`src/rtl/cp0_param_if.sv`:
```
// CP0 access bundle between the MEM stage (master) and the coprocessor (slave).
// Carries MTC0/MFC0 traffic, exception/interrupt inputs and the redirect outputs.
interface cp0_param_if #(
   parameter int NUM_HWINT = 6
);
   logic                 we;
   logic [4:0]           rd_addr;
   logic [4:0]           wr_addr;
   logic [31:0]          din;
   logic [31:0]          dout;
   logic [31:0]          pc;
   logic                 bd;
   logic [4:0]           exc_code_in;
   logic [NUM_HWINT-1:0] hw_int;
   logic                 exl_clr;
   logic                 req;
   logic [31:0]          epc_out;

   modport master (
      output we, rd_addr, wr_addr, din, pc, bd, exc_code_in, hw_int, exl_clr,
      input  dout, req, epc_out
   );

   modport slave (
      input  we, rd_addr, wr_addr, din, pc, bd, exc_code_in, hw_int, exl_clr,
      output dout, req, epc_out
   );
endinterface

```
`src/rtl/cp0_param.sv`:
```
// Parametrised System Control Coprocessor (CP0) for the MEM stage.
// Holds SR, Cause, EPC and PRId, arbitrates hardware interrupts against
// pipeline exceptions and raises a single take-exception request.
// NUM_HWINT must be 1..6 and match the interface width; INT_SYNC_STAGES 0..2.
// Optional Count/Compare timer is enabled by defining CP0_TIMER_EN.
module cp0_param #(
   parameter int          NUM_HWINT       = 6,
   parameter int          INT_SYNC_STAGES = 0,
   parameter logic [31:0] PRID            = 32'h0000_4C50
) (
   input  logic           clk,
   input  logic           reset,
   cp0_param_if.slave     bus
);
   localparam logic [4:0] REG_COUNT   = 5'd9;
   localparam logic [4:0] REG_COMPARE = 5'd11;
   localparam logic [4:0] REG_SR      = 5'd12;
   localparam logic [4:0] REG_CAUSE   = 5'd13;
   localparam logic [4:0] REG_EPC     = 5'd14;
   localparam logic [4:0] REG_PRID    = 5'd15;

   logic [NUM_HWINT-1:0] im_reg;
   logic                 exl_reg;
   logic                 ie_reg;
   logic                 bd_reg;
   logic [4:0]           exc_code_reg;
   logic [31:0]          epc_reg;

   logic [NUM_HWINT-1:0] ip_hw;
   logic [NUM_HWINT-1:0] ip_eff;
   logic                 ti_eff;
   logic [31:0]          count_val;
   logic [31:0]          compare_val;
   logic                 int_pend;
   logic                 exc_pend;
   logic                 take_req;
   logic                 mtc0_ok;
   logic [31:0]          pc_al;
   logic [31:0]          din_al;

   assign pc_al   = {bus.pc[31:2], 2'b00};
   assign din_al  = {bus.din[31:2], 2'b00};

   // ---------------------------------------------------------------------
   // Interrupt input synchronizer: 0 stages passes hw_int straight through.
   // ---------------------------------------------------------------------
   generate
      if (INT_SYNC_STAGES == 0) begin : g_nosync
         assign ip_hw = bus.hw_int;
      end else begin : g_sync
         logic [INT_SYNC_STAGES*NUM_HWINT-1:0] sync_reg;
         logic [INT_SYNC_STAGES*NUM_HWINT-1:0] sync_next;

         assign sync_next[NUM_HWINT-1:0] = bus.hw_int;
         for (genvar gi = 1; gi < INT_SYNC_STAGES; gi++) begin : g_stage
            assign sync_next[gi*NUM_HWINT +: NUM_HWINT] =
               sync_reg[(gi-1)*NUM_HWINT +: NUM_HWINT];
         end

         // Shift the interrupt lines one stage per cycle.
         always_ff @(posedge clk) begin
            if (reset) begin
               sync_reg <= '0;
            end else begin
               sync_reg <= sync_next;
            end
         end

         assign ip_hw = sync_reg[(INT_SYNC_STAGES-1)*NUM_HWINT +: NUM_HWINT];
      end
   endgenerate

   // ---------------------------------------------------------------------
   // Optional Count/Compare timer.
   // ---------------------------------------------------------------------
`ifdef CP0_TIMER_EN
   logic [31:0] count_reg;
   logic [31:0] compare_reg;
   logic        ti_reg;

   // TI is visible in the same cycle the match happens, then held sticky.
   assign ti_eff      = ti_reg | ((count_reg == compare_reg) && (compare_reg != 32'd0));
   assign count_val   = count_reg;
   assign compare_val = compare_reg;

   // Free-running counter, Compare register and sticky timer interrupt.
   always_ff @(posedge clk) begin
      if (reset) begin
         count_reg   <= 32'd0;
         compare_reg <= 32'd0;
         ti_reg      <= 1'b0;
      end else begin
         if (mtc0_ok && bus.wr_addr == REG_COUNT) begin
            count_reg <= bus.din;
         end else begin
            count_reg <= count_reg + 32'd1;
         end
         if (mtc0_ok && bus.wr_addr == REG_COMPARE) begin
            compare_reg <= bus.din;
            ti_reg      <= 1'b0;
         end else begin
            ti_reg      <= ti_eff;
         end
      end
   end
`else
   assign ti_eff      = 1'b0;
   assign count_val   = 32'd0;
   assign compare_val = 32'd0;
`endif

   // Merge timer interrupt into the highest hardware interrupt line.
   always_comb begin
      ip_eff                = ip_hw;
      ip_eff[NUM_HWINT-1]   = ip_hw[NUM_HWINT-1] | ti_eff;
   end

   // ---------------------------------------------------------------------
   // Arbitration: interrupts win over exceptions; EXL masks both.
   // ---------------------------------------------------------------------
   assign int_pend = (|(ip_eff & im_reg)) & ie_reg & ~exl_reg;
   assign exc_pend = (bus.exc_code_in != 5'd0) & ~exl_reg;
   assign take_req = int_pend | exc_pend;
   assign mtc0_ok  = bus.we & ~take_req;
   assign bus.req  = take_req;

   // EPC forwarding lets an ERET right behind MTC0 EPC use the new value.
   assign bus.epc_out = (mtc0_ok && bus.wr_addr == REG_EPC) ? din_al : epc_reg;

   // Architectural state update: exception entry, MTC0 writes, ERET clear.
   always_ff @(posedge clk) begin
      if (reset) begin
         im_reg       <= '0;
         exl_reg      <= 1'b0;
         ie_reg       <= 1'b0;
         bd_reg       <= 1'b0;
         exc_code_reg <= 5'd0;
         epc_reg      <= 32'd0;
      end else if (take_req) begin
         exl_reg      <= 1'b1;
         bd_reg       <= bus.bd;
         exc_code_reg <= int_pend ? 5'd0 : bus.exc_code_in;
         epc_reg      <= bus.bd ? (pc_al - 32'd4) : pc_al;
      end else begin
         if (bus.we && bus.wr_addr == REG_SR) begin
            im_reg  <= bus.din[10 +: NUM_HWINT];
            exl_reg <= bus.din[1];
            ie_reg  <= bus.din[0];
         end
         if (bus.we && bus.wr_addr == REG_EPC) begin
            epc_reg <= din_al;
         end
         // ERET clear takes precedence over an EXL value written by MTC0.
         if (bus.exl_clr) begin
            exl_reg <= 1'b0;
         end
      end
   end

   // MFC0 read mux over the pre-edge register state.
   always_comb begin
      logic [31:0] sr_val;
      logic [31:0] cause_val;
      sr_val                        = 32'd0;
      sr_val[10 +: NUM_HWINT]       = im_reg;
      sr_val[1]                     = exl_reg;
      sr_val[0]                     = ie_reg;
      cause_val                     = 32'd0;
      cause_val[31]                 = bd_reg;
      cause_val[30]                 = ti_eff;
      cause_val[10 +: NUM_HWINT]    = ip_eff;
      cause_val[6:2]                = exc_code_reg;
      case (bus.rd_addr)
         REG_COUNT:   bus.dout = count_val;
         REG_COMPARE: bus.dout = compare_val;
         REG_SR:      bus.dout = sr_val;
         REG_CAUSE:   bus.dout = cause_val;
         REG_EPC:     bus.dout = epc_reg;
         REG_PRID:    bus.dout = PRID;
         default:     bus.dout = 32'd0;
      endcase
   end
endmodule

```
`src/flat_wrapper.sv`:
```
// flat-port wrapper written by rule: the top's interface ports become plain ports
module cp0_param_flat 
#(
   parameter int          NUM_HWINT       = 6,
   parameter int          INT_SYNC_STAGES = 0,
   parameter logic [31:0] PRID            = 32'h0000_4C50
)
  (clk, reset, bus_we, bus_rd_addr, bus_wr_addr, bus_din, bus_pc, bus_bd, bus_exc_code_in, bus_hw_int, bus_exl_clr, bus_dout, bus_req, bus_epc_out);
  cp0_param_if #(.NUM_HWINT(NUM_HWINT)) bus_i ();
  input  logic clk;
  input  logic reset;
  input wire logic [$bits(bus_i.we)-1:0] bus_we;
  input wire logic [$bits(bus_i.rd_addr)-1:0] bus_rd_addr;
  input wire logic [$bits(bus_i.wr_addr)-1:0] bus_wr_addr;
  input wire logic [$bits(bus_i.din)-1:0] bus_din;
  input wire logic [$bits(bus_i.pc)-1:0] bus_pc;
  input wire logic [$bits(bus_i.bd)-1:0] bus_bd;
  input wire logic [$bits(bus_i.exc_code_in)-1:0] bus_exc_code_in;
  input wire logic [$bits(bus_i.hw_int)-1:0] bus_hw_int;
  input wire logic [$bits(bus_i.exl_clr)-1:0] bus_exl_clr;
  output wire logic [$bits(bus_i.dout)-1:0] bus_dout;
  output wire logic [$bits(bus_i.req)-1:0] bus_req;
  output wire logic [$bits(bus_i.epc_out)-1:0] bus_epc_out;
  assign bus_i.we = bus_we;
  assign bus_i.rd_addr = bus_rd_addr;
  assign bus_i.wr_addr = bus_wr_addr;
  assign bus_i.din = bus_din;
  assign bus_i.pc = bus_pc;
  assign bus_i.bd = bus_bd;
  assign bus_i.exc_code_in = bus_exc_code_in;
  assign bus_i.hw_int = bus_hw_int;
  assign bus_i.exl_clr = bus_exl_clr;
  assign bus_dout = bus_i.dout;
  assign bus_req = bus_i.req;
  assign bus_epc_out = bus_i.epc_out;
  cp0_param #(.NUM_HWINT(NUM_HWINT), .INT_SYNC_STAGES(INT_SYNC_STAGES), .PRID(PRID)) u_core (.clk(clk), .reset(reset), .bus(bus_i));
endmodule
```
`config.mk`:
```
export PLATFORM = ihp-sg13g2
export DESIGN_NAME = cp0_param_flat
export DESIGN_NICKNAME = d
export VERILOG_FILES = /design/src/rtl/cp0_param_if.sv /design/src/rtl/cp0_param.sv /design/src/flat_wrapper.sv
export SDC_FILE = /design/constraint.sdc
export NUM_CORES = 1
export LEC_CHECK = 0
export ABC_AREA = 1
export BUFFER_PORTS_ARGS = -buffer_cell sg13g2_buf_1
export CAP_MARGIN = 20
export CORE_MARGIN = 24
export CORE_UTILIZATION = 43
export DETAILED_ROUTE_END_ITERATION = 6
export GPL_ROUTABILITY_DRIVEN = 0
export GPL_TIMING_DRIVEN = 0
export PLACE_DENSITY = 0.71
export SKIP_CTS_REPAIR_TIMING = 1
export SYNTH_ARGS = -nofsm -noshare
export SYNTH_HDL_FRONTEND = slang
export SYNTH_SLANG_ARGS = --single-unit
```
`constraint.sdc`:
```
create_clock -name clk -period 3.19 [get_ports clk]
set_input_delay 0.319 -clock clk [delete_from_list [all_inputs] [get_ports clk]]
set_output_delay 0.319 -clock clk [all_outputs]
set_load 0.1 [all_outputs]
```
==> Word-level counts from Yosys, hierarchy flattened <==
Cells that the tools add are included.
W data, S select, Z words.
{ "word_totals": {"inputBits": 90, "romBits": 0, "ramBits": 0, "ff_bits": 46, "mem_count": 0, "latch_bits": 0, "word_cells": 38} }
{ "classes": {"n_reduce_logical": 8, "muxes": 9, "n_eq_ne": 6, "magnitude_cmp": 0, "bitwise_logic": 8, "div": 0, "mul": 0, "n_shift": 0, "addsub": 1} }
{ "op_table": {"columns": ["op", "count"], "rows": [
  ["$mux W32", 4],
  ["$pmux W32 S4", 1],
  ["$sub A32 B3 Y32 const B", 1],
  ["$eq A5 B4 Y1 const B", 6],
  ["$and A6 B6 Y6", 1],
  ["$reduce_or A6 Y1", 1],
  ["$mux W5", 1],
  ["$reduce_bool A5 Y1", 1],
  ["$and A1 B1 Y1", 4],
  ["$logic_and A1 B1 Y1", 3],
  ["$mux W1", 3],
  ["$reduce_bool A3 Y1", 1],
  ["$not A1 Y1", 2],
  ["$reduce_and A2 Y1", 1],
  ["$reduce_bool A2 Y1", 1],
  ["$or A1 B1 Y1", 1]
]} }

==> Logic depth before layout (Yosys ltp) <==
Gate-level depths: netlist of run 1.
{ "depth": {"word_depth": 9, "mapped_depth": 13, "ltp_nobuf": 13} }

==> Worst setup path after synthesis of run 1 <==
OpenSTA, ideal clock, no wires.
{ "synth_timing": {"path_kind": "input -> output", "from": "input bus_hw_int[5]", "to": "output bus_epc_out[16]", "n_path_buf": 4, "arrival_ns": 1.970, "cell_stages": 12, "setup_slack_ns": 0.901, "path_cell_list": "inv_1 o21ai_1 a221oi_1 nand3_1 nand3_1 buf_1 nand2_1 buf_1 nor2b_1 buf_1 buf_1 o21ai_1"} }
{ "synth_between": {"elab_chain_cells": 9} }
{ "synth_lines": {"columns": ["element", "line", "source"], "rows": [
  ["from (decl)", "flat_wrapper.sv:19", "input wire logic [$bits(bus_i.hw_int)-1:0] bus_hw_int;"],
  ["$and A6 B6 Y6", "cp0_param.sv:121", "assign int_pend = (|(ip_eff & im_reg)) & ie_reg & ~exl_reg;"],
  ["$reduce_or A6 Y1", "cp0_param.sv:121", null],
  ["$and A1 B1 Y1 (2 in a row)", "cp0_param.sv:121", null],
  ["$or A1 B1 Y1", "cp0_param.sv:123", "assign take_req = int_pend | exc_pend;"],
  ["$not A1 Y1 (no source line)", null, null],
  ["$and A1 B1 Y1", "cp0_param.sv:124", "assign mtc0_ok = bus.we & ~take_req;"],
  ["$logic_and A1 B1 Y1", "cp0_param.sv:128", "assign bus.epc_out = (mtc0_ok && bus.wr_addr == REG_EPC) ? din_al : epc_reg;"],
  ["$mux W32", "cp0_param.sv:128", null],
  ["to (decl)", "flat_wrapper.sv:23", "output wire logic [$bits(bus_i.epc_out)-1:0] bus_epc_out;"]
]} }
Every way passes these cells.

==> Final worst setup path of run 1 <==
{ "layout_timing": {"from": "register u_core.im_reg[5]", "to": "output bus_epc_out[29]"} }
{ "layout_between": {"elab_chain_cells": 9} }
{ "layout_lines": {"columns": ["element", "line", "source"], "rows": [
  ["from (decl)", "cp0_param.sv:22", "logic [NUM_HWINT-1:0] im_reg;"],
  ["from (signal assigned)", "cp0_param.sv:146", "im_reg <= bus.din[10 +: NUM_HWINT];"],
  ["$and A6 B6 Y6", "cp0_param.sv:121", null],
  ["$reduce_or A6 Y1", "cp0_param.sv:121", null],
  ["$and A1 B1 Y1 (2 in a row)", "cp0_param.sv:121", null],
  ["$or A1 B1 Y1", "cp0_param.sv:123", null],
  ["$not A1 Y1 (no source line)", null, null],
  ["$and A1 B1 Y1", "cp0_param.sv:124", null],
  ["$logic_and A1 B1 Y1", "cp0_param.sv:128", null],
  ["$mux W32", "cp0_param.sv:128", null]
]} }
Every way passes these cells.

==> results of run 1 <==
cells in the mapped netlist (4+ instances only):
cell | count | area share (%)
a22oi_1 | 21 | 4.0
a21o_1 | 6 | 1.3
nand3b_1 | 4 | 0.88
nand3_1 | 22 | 3.5
dfrbpq_1 | 44 | 37
buf_1 | 23 | 2.9
a221oi_1 | 13 | 3.3
nor3_1 | 5 | 0.79
inv_1 | 46 | 4.3
nand2b_1 | 12 | 1.9
nor2b_1 | 16 | 2.5
nand2_1 | 68 | 8.6
nor2_1 | 40 | 5.0
o21ai_1 | 31 | 4.9
a21oi_1 | 44 | 6.9
mux2_1 | 23 | 7.2
routing by layer:
metal / vias to the layer above / part of all wire (%) / global-route usage (%)
Metal2: 1664 / 52 / 23.12
Metal5: - / 0 / 0
Metal1: 1949 / - / -
Metal4: 0 / 2.8 / 0.1184
Metal3: 86 / 45 / 14.60
cells by family after synthesis:
group,after synthesis,synth area share (%)
AO/OA/AOI/OAI,116,20.60
XOR/XNOR,2,0.5035
buffers and inverters,73,8.088
flip-flops,44,37.39
multiplexers,23,7.238
other,2,0.2518
AND/OR/NAND/NOR,180,25.93
critical path, stage by stage, from the launching register on:
cell,delay [ns]
dfrbpq_1,0.18
inv_1,0.05
o21ai_1,0.07
a221oi_1,0.10
nand3_1,0.11
nand3_1,0.06
buf_1,0.12
nand2_1,0.10
buf_1,0.15
nor2b_1,0.10
buf_1,0.13
buf_1,0.23
buf_1,0.17
buf_1,0.20
nand2_1,0.12
o21ai_1,0.06
buf_1,0.37
power by group:
part           switching, W  internal (W)
clock network      0.000136      0.000108
registers         0.0000150      0.000785
logic              0.000227     0.0000788
cell usage in the layout (no fill, tap or decap), drive strengths merged:
cell,instances
a21o,6
or3,1
buf,206
xnor2,2
nand4,1
nand3b,4
mux2,23
a21oi,45
and2,1
or4,1
inv,51
nor3,8
nand2b,12
nor4,3
nor2,41
nand3,22
a22oi,21
dfrbpq,44
o21ai,31
nor2b,16
tielo,2
a221oi,13
tiehi,44
and3,1
or2,1
nand2,68
worst min-delay path by stage:
| stage | end | slack (ns) | depth (start not counted) |
|---|---|---|---|
| after floorplan | u_core.im_reg[3] | 0.28 | 2 |
| after global placement | u_core.im_reg[3] | 0.29 | 2 |
| after detailed placement | u_core.im_reg[0] | 0.29 | 2 |
| after CTS | u_core.epc_reg[15] | 0.23 | 2 |
| after global routing | u_core.epc_reg[15] | 0.23 | 2 |
| final | u_core.epc_reg[15] | 0.25 | 2 |
final cells by class:
class,count,area [sq um]
Clock inverter,4,21.77
Multi-Input combinational cell,321,3130
Buffer,26,205.0
Tie cell,46,333.8
Timing Repair Buffer,171,1241
Clock buffer,9,130.6
Inverter,47,261.3
Sequential cell,44,2156
Fill cell,753,5202
through the flow:
step	utilization [%]	total power [W]	instances	setup slack, ns
after detailed placement	57.78	0.001113	655	0.3890
after floorplan	-	0.001021	484	0.9006
final	58.98	0.001350	668	0.3167
after global routing	58.98	0.001404	668	0.01951
after global placement	56.52	0.001100	633	0.6235
after CTS	58.98	0.001355	668	0.3145
==> impl_metrics.tcl, run 1 <==
set metrics [dict create \
    finalSetupTns_ns 0 \
    synth.avg_cell_area_sq_um 13.10 \
    n_antenna_cell 0 \
    r2r-end "u_core.epc_reg[31]" \
    setup_viol 0 \
    cp.arrival_ns 2.55 \
    max_clock_freq_mhz 348.0 \
    finalMaxSlewViolations 0 \
    die_h_microns 163.8 \
    metal4_length_microns 527 \
    synth_ff_type "dfrbpq_1" \
    htreeDepth 3 \
    hold_viol 0 \
    wl_per_cell_microns 27.71 \
    rrSetupSlack_ns 1.12 \
    power.density_mw_per_mm2 180.5 \
    coreArea_sq_mm 0.01268 \
    yosys_register_bits 44 \
    post-route-period-util_pct 90.07 \
    seq_area_frac_synth_pct 37.39 \
    wl_metal2_mm 9.652 \
    hold_class "in -> reg" \
    totalWireLength_mm 18.51 \
    root_buffer "buf_4" \
    whs_ns 0.2520 \
    ios 155 \
    die_area_sq_mm 0.02683 \
    stdcell_area_sq_mm 0.007479 \
    vias 3699 \
    min_from "reset" \
    cts_sinks 44 \
    clkLatencyLatePin_ns 0.24 \
    status "finished clean" \
    rows 29 \
    place_area_sq_mm 0.007327 \
    dpl.hpwl_mm 15.97 \
    vdd_drop_max_v 0.002233 \
    critPathCaptureType "output port" \
    antenna_left 0 \
    die_w_microns 163.8 \
    max-slew-margin-rel_pct 82.11 \
    cp_data_required_time_ns 2.87 \
    syn_to_final_growth_pct 29.70 \
    antenna_found_initial 0 \
    nets 756 \
    track_usage_pct 9.222 \
    crit_type "reg -> out" \
    firstDrtPassIters 4 \
    drv_fanout 0 \
    drc 0 \
    start_util_pct 45.47 \
    cts_buffers 9 \
    overflow 0 \
    post-route-min-period_ns 2.873 \
    cts.path.max_buffers 2 \
    grt_max_degree 9 \
    maxCapViolCount 0 \
    worst_pin_slew_ns 0.4485 \
    synth_warnings 1 \
    dr_wl_metal3_mm 8.329 \
    grt_pass1_wl_mm 27.00 \
    port_buffers 149 \
    yosysUniqueCellTypes 32 \
    r2r_cells 15 \
    r2r-start "u_core.im_reg[5]" \
    path_clk_slew_ns 0.05 \
    cp-endpoint "bus_epc_out[29]" \
    syn_area_sq_mm 0.005766 \
    leakage_nw 347.4 \
    drtIter0Drc 218 \
    grt_setup_unrepaired "no" \
    worstSetupStartpointType "flip-flop" \
    viasPerCell 5.537 \
    fin_skew_ns 0.008308 \
    grt_pass1_vias 3714 \
    syn-instance-count 440 \
    largest_reg_flops 30 \
    cp-startpoint "u_core.im_reg[5]" \
    tapCellCount 0 \
    worstPathMaxFanout 8 \
    drive_gt1_share_pct 2.695 \
    cts_tree "done" \
]
Note: power is estimated with default switching activity, not from simulation.
==> inputs of run 2 (changes only) <==
--- a/config.mk
+++ b/config.mk
@@ -5,7 +5,6 @@
 export SDC_FILE = /design/constraint.sdc
 export NUM_CORES = 1
 export LEC_CHECK = 0
-export ABC_AREA = 1
 export BUFFER_PORTS_ARGS = -buffer_cell sg13g2_buf_1
 export CAP_MARGIN = 20
 export CORE_MARGIN = 24
@@ -13,8 +12,9 @@
 export DETAILED_ROUTE_END_ITERATION = 6
 export GPL_ROUTABILITY_DRIVEN = 0
 export GPL_TIMING_DRIVEN = 0
-export PLACE_DENSITY = 0.71
+export PLACE_DENSITY = 0.69
 export SKIP_CTS_REPAIR_TIMING = 1
 export SYNTH_ARGS = -nofsm -noshare
 export SYNTH_HDL_FRONTEND = slang
 export SYNTH_SLANG_ARGS = --single-unit
+export TNS_END_PERCENT = 20
==> run 2 against run 1 <==
Net effect:
- worst hold slack improved by 0.0020 ns
- cell count decreased by 0.15%
- wire length grew 2.9%
- first-iteration DRC count grew 15%
- global-route usage down 0.60 points
- largest cell class unchanged
==> impl_metrics.tcl, run 2 <==
set metrics [dict create \
    status "finished clean" \
    use_metal4_pct 0 \
    final_common_cell "buf_1" \
    synth.avg_cell_area_sq_um 15.08 \
    drive_gt1_share_pct 8.546 \
    worstPathMaxFanout 8 \
    switching_share_pct 29.36 \
    synth_area_leaders "dfrbpq_1 33%, mux2_1 17%, a21oi_1 4.8%" \
    yosysMostFrequentCell "mux2_1" \
    ios 155 \
    hold_viol 0 \
    power.share.clock_pct 17.3 \
    root_buffer "buf_4" \
    seqPwrFrac_pct 56.8 \
    fin_skew_ns 0.009345 \
    post-route-min-period_ns 2.314 \
    cp_data_required_time_ns 2.87 \
    finalPower_w 0.001422 \
    use_metal3_pct 12.80 \
    syn_to_final_growth_pct 25.87 \
    grt_pass1_vias 3964 \
    synth_common_cells "63 x mux2_1, 44 x dfrbpq_1, 43 x nor2_1" \
    p_switching_w 0.0004175 \
    cp.arrival_ns 2.00 \
    seq_area_frac_synth_pct 32.56 \
    track_usage_pct 8.626 \
    viasPerCell 5.792 \
    synth_top_area_cell "dfrbpq_1" \
    drc 0 \
    critPathCaptureType "output port" \
    coreArea_sq_mm 0.01498 \
    firstDrtPassIters 4 \
    htreeDepth 3 \
    syn-instance-count 439 \
    power.density_mw_per_mm2 170.6 \
    post-route-period-util_pct 72.54 \
    use_metal2_pct 22.85 \
    vdd_drop_max_v 0.002220 \
    die_h_microns 172.1 \
    worstSetupStartpointType "primary input" \
    die_w_microns 172.1 \
    wl_per_cell_microns 28.55 \
    final_util_pct 55.63 \
    layout_common_cells "188 x buf_1, 63 x mux2_1, 44 x dfrbpq_1, 44 x tiehi, 43 x nor2_1" \
    comb_power_share_pct 25.9 \
    dp_cells 654 \
    p_int_w 0.001004 \
    maxCapViolCount 0 \
    finalMaxSlewViolations 0 \
    antenna_found_initial 0 \
    cts_sinks 44 \
    cts_buffers 9 \
    synth_warnings 1 \
    yosys_register_bits 44 \
    setup_viol 0 \
    drtIter0Drc 250 \
    rows 32 \
    grt_setup_unrepaired "no" \
    worst_pin_slew_ns 0.4399 \
    rrSetupSlack_ns 1.58 \
    leakage_nw 447.2 \
    cts_tree "done" \
    syn_area_sq_mm 0.006621 \
    dpl.hpwl_mm 16.25 \
    yosysUniqueCellTypes 37 \
    start_util_pct 44.20 \
    cts.path.max_buffers 2 \
    yosysTopAreaCellShare_pct 32.56 \
    drv_fanout 0 \
    max_clock_freq_mhz 432.1 \
    crit_type "in -> out" \
    vias 3863 \
    tapCellCount 0 \
    final_cells 667 \
    port_buffers 147 \
    antenna_left 0 \
    overflow 0 \
    max-slew-margin-rel_pct 82.46 \
    die_area_sq_mm 0.02961 \
    synth_ff_type "dfrbpq_1" \
    hold_class "in -> reg" \
    finalSetupTns_ns 0 \
    n_antenna_cell 0 \
    largest_reg_flops 30 \
    totalWireLength_mm 19.05 \
    busiest_layer "Metal2" \
    grt_pass1_wl_mm 28.19 \
    path_clk_slew_ns 0.05 \
    nets 755 \
    clkLatencyLatePin_ns 0.24 \
    grt_max_degree 9 \
]
run 2: changes by cell type after synthesis, moves of 9 or more:
cell,delta
a22oi_1,-9
nor3_1,+10
nand2_1,-47
nand3_1,-13
o21ai_1,-9
nand4_1,+10
and2_1,+22
buf_2,+11
inv_1,-33
mux2_1,+40
a21oi_1,-9
run 2: area by class of cell:
type / instances / area (sq um)
fill: 885 / 6646
tie: 46 / 333.8
buffer: 38 / 417.3
clock inverter: 4 / 21.77
sequential: 44 / 2156
timing repair buffer: 171 / 1241
clock buffer: 9 / 130.6
multi-input combinational: 341 / 3955
inverter: 14 / 78.02
run 2: metrics by stage:
| stage | area, sq um | setup slack (ns) | hold slack [ns] |
|---|---|---|---|
| detailed placement | 8181 | 0.8821 | 0.2920 |
| global route | 8334 | 0.6878 | 0.2381 |
| global placement | 8007 | 1.183 | 0.2866 |
| floorplan | 6940 | 1.234 | 0.2736 |
| finish | 8334 | 0.8759 | 0.2540 |
| CTS | 8334 | 0.8801 | 0.2442 |
run 2: cell families (layout without fill, tap and decap cells):
family	Yosys count	after routing	synth area share (%)
AND/OR/NAND/NOR	185	185	27.46
other	2	46	0.2193
AO/OA/AOI/OAI	77	77	11.50
buffers and inverters	52	236	7.482
multiplexers	63	63	17.27
XOR/XNOR	16	16	3.508
flip-flops	44	44	32.56
run 2: worst paths after layout:
kind / end / start / cells after the start
hold reg to reg: u_core.exc_code_reg[3] / u_core.exc_code_reg[3] / 2
setup / recovery: bus_dout[30] / bus_rd_addr[1] / 9
setup reg to reg: u_core.epc_reg[29] / u_core.im_reg[3] / 10
hold / removal: u_core.ie_reg / bus_din[0] / 3
run 2: worst max-delay path: stages:
cell and delay [ns]:
buf_2 0.10, nor2b_1 0.25, nor2b_1 0.19, buf_2 0.11, buf_1 0.21, buf_2 0.16
buf_1 0.17, and2_1 0.13, buf_1 0.35
run 2: per-layer routing:
layer / routed length [microns] / up-vias / share of wire [%]
Metal1: - / 1985 / -
Metal2: 10550 / 1781 / 55
Metal3: 8062 / 97 / 42
Metal4: 431 / 0 / 2.3
Metal5: 0 / - / 0
run 2: power by group through the flow:
stage          registers, W  clock network (W)  logic [W]
2_1_floorplan      0.000810                  0   0.000273
3_3_place_gp       0.000816                  0   0.000356
3_5_place_dp       0.000817                  0   0.000367
4_1_cts            0.000808           0.000249   0.000369
5_1_grt            0.000811           0.000272   0.000396
6_report           0.000808           0.000245   0.000369
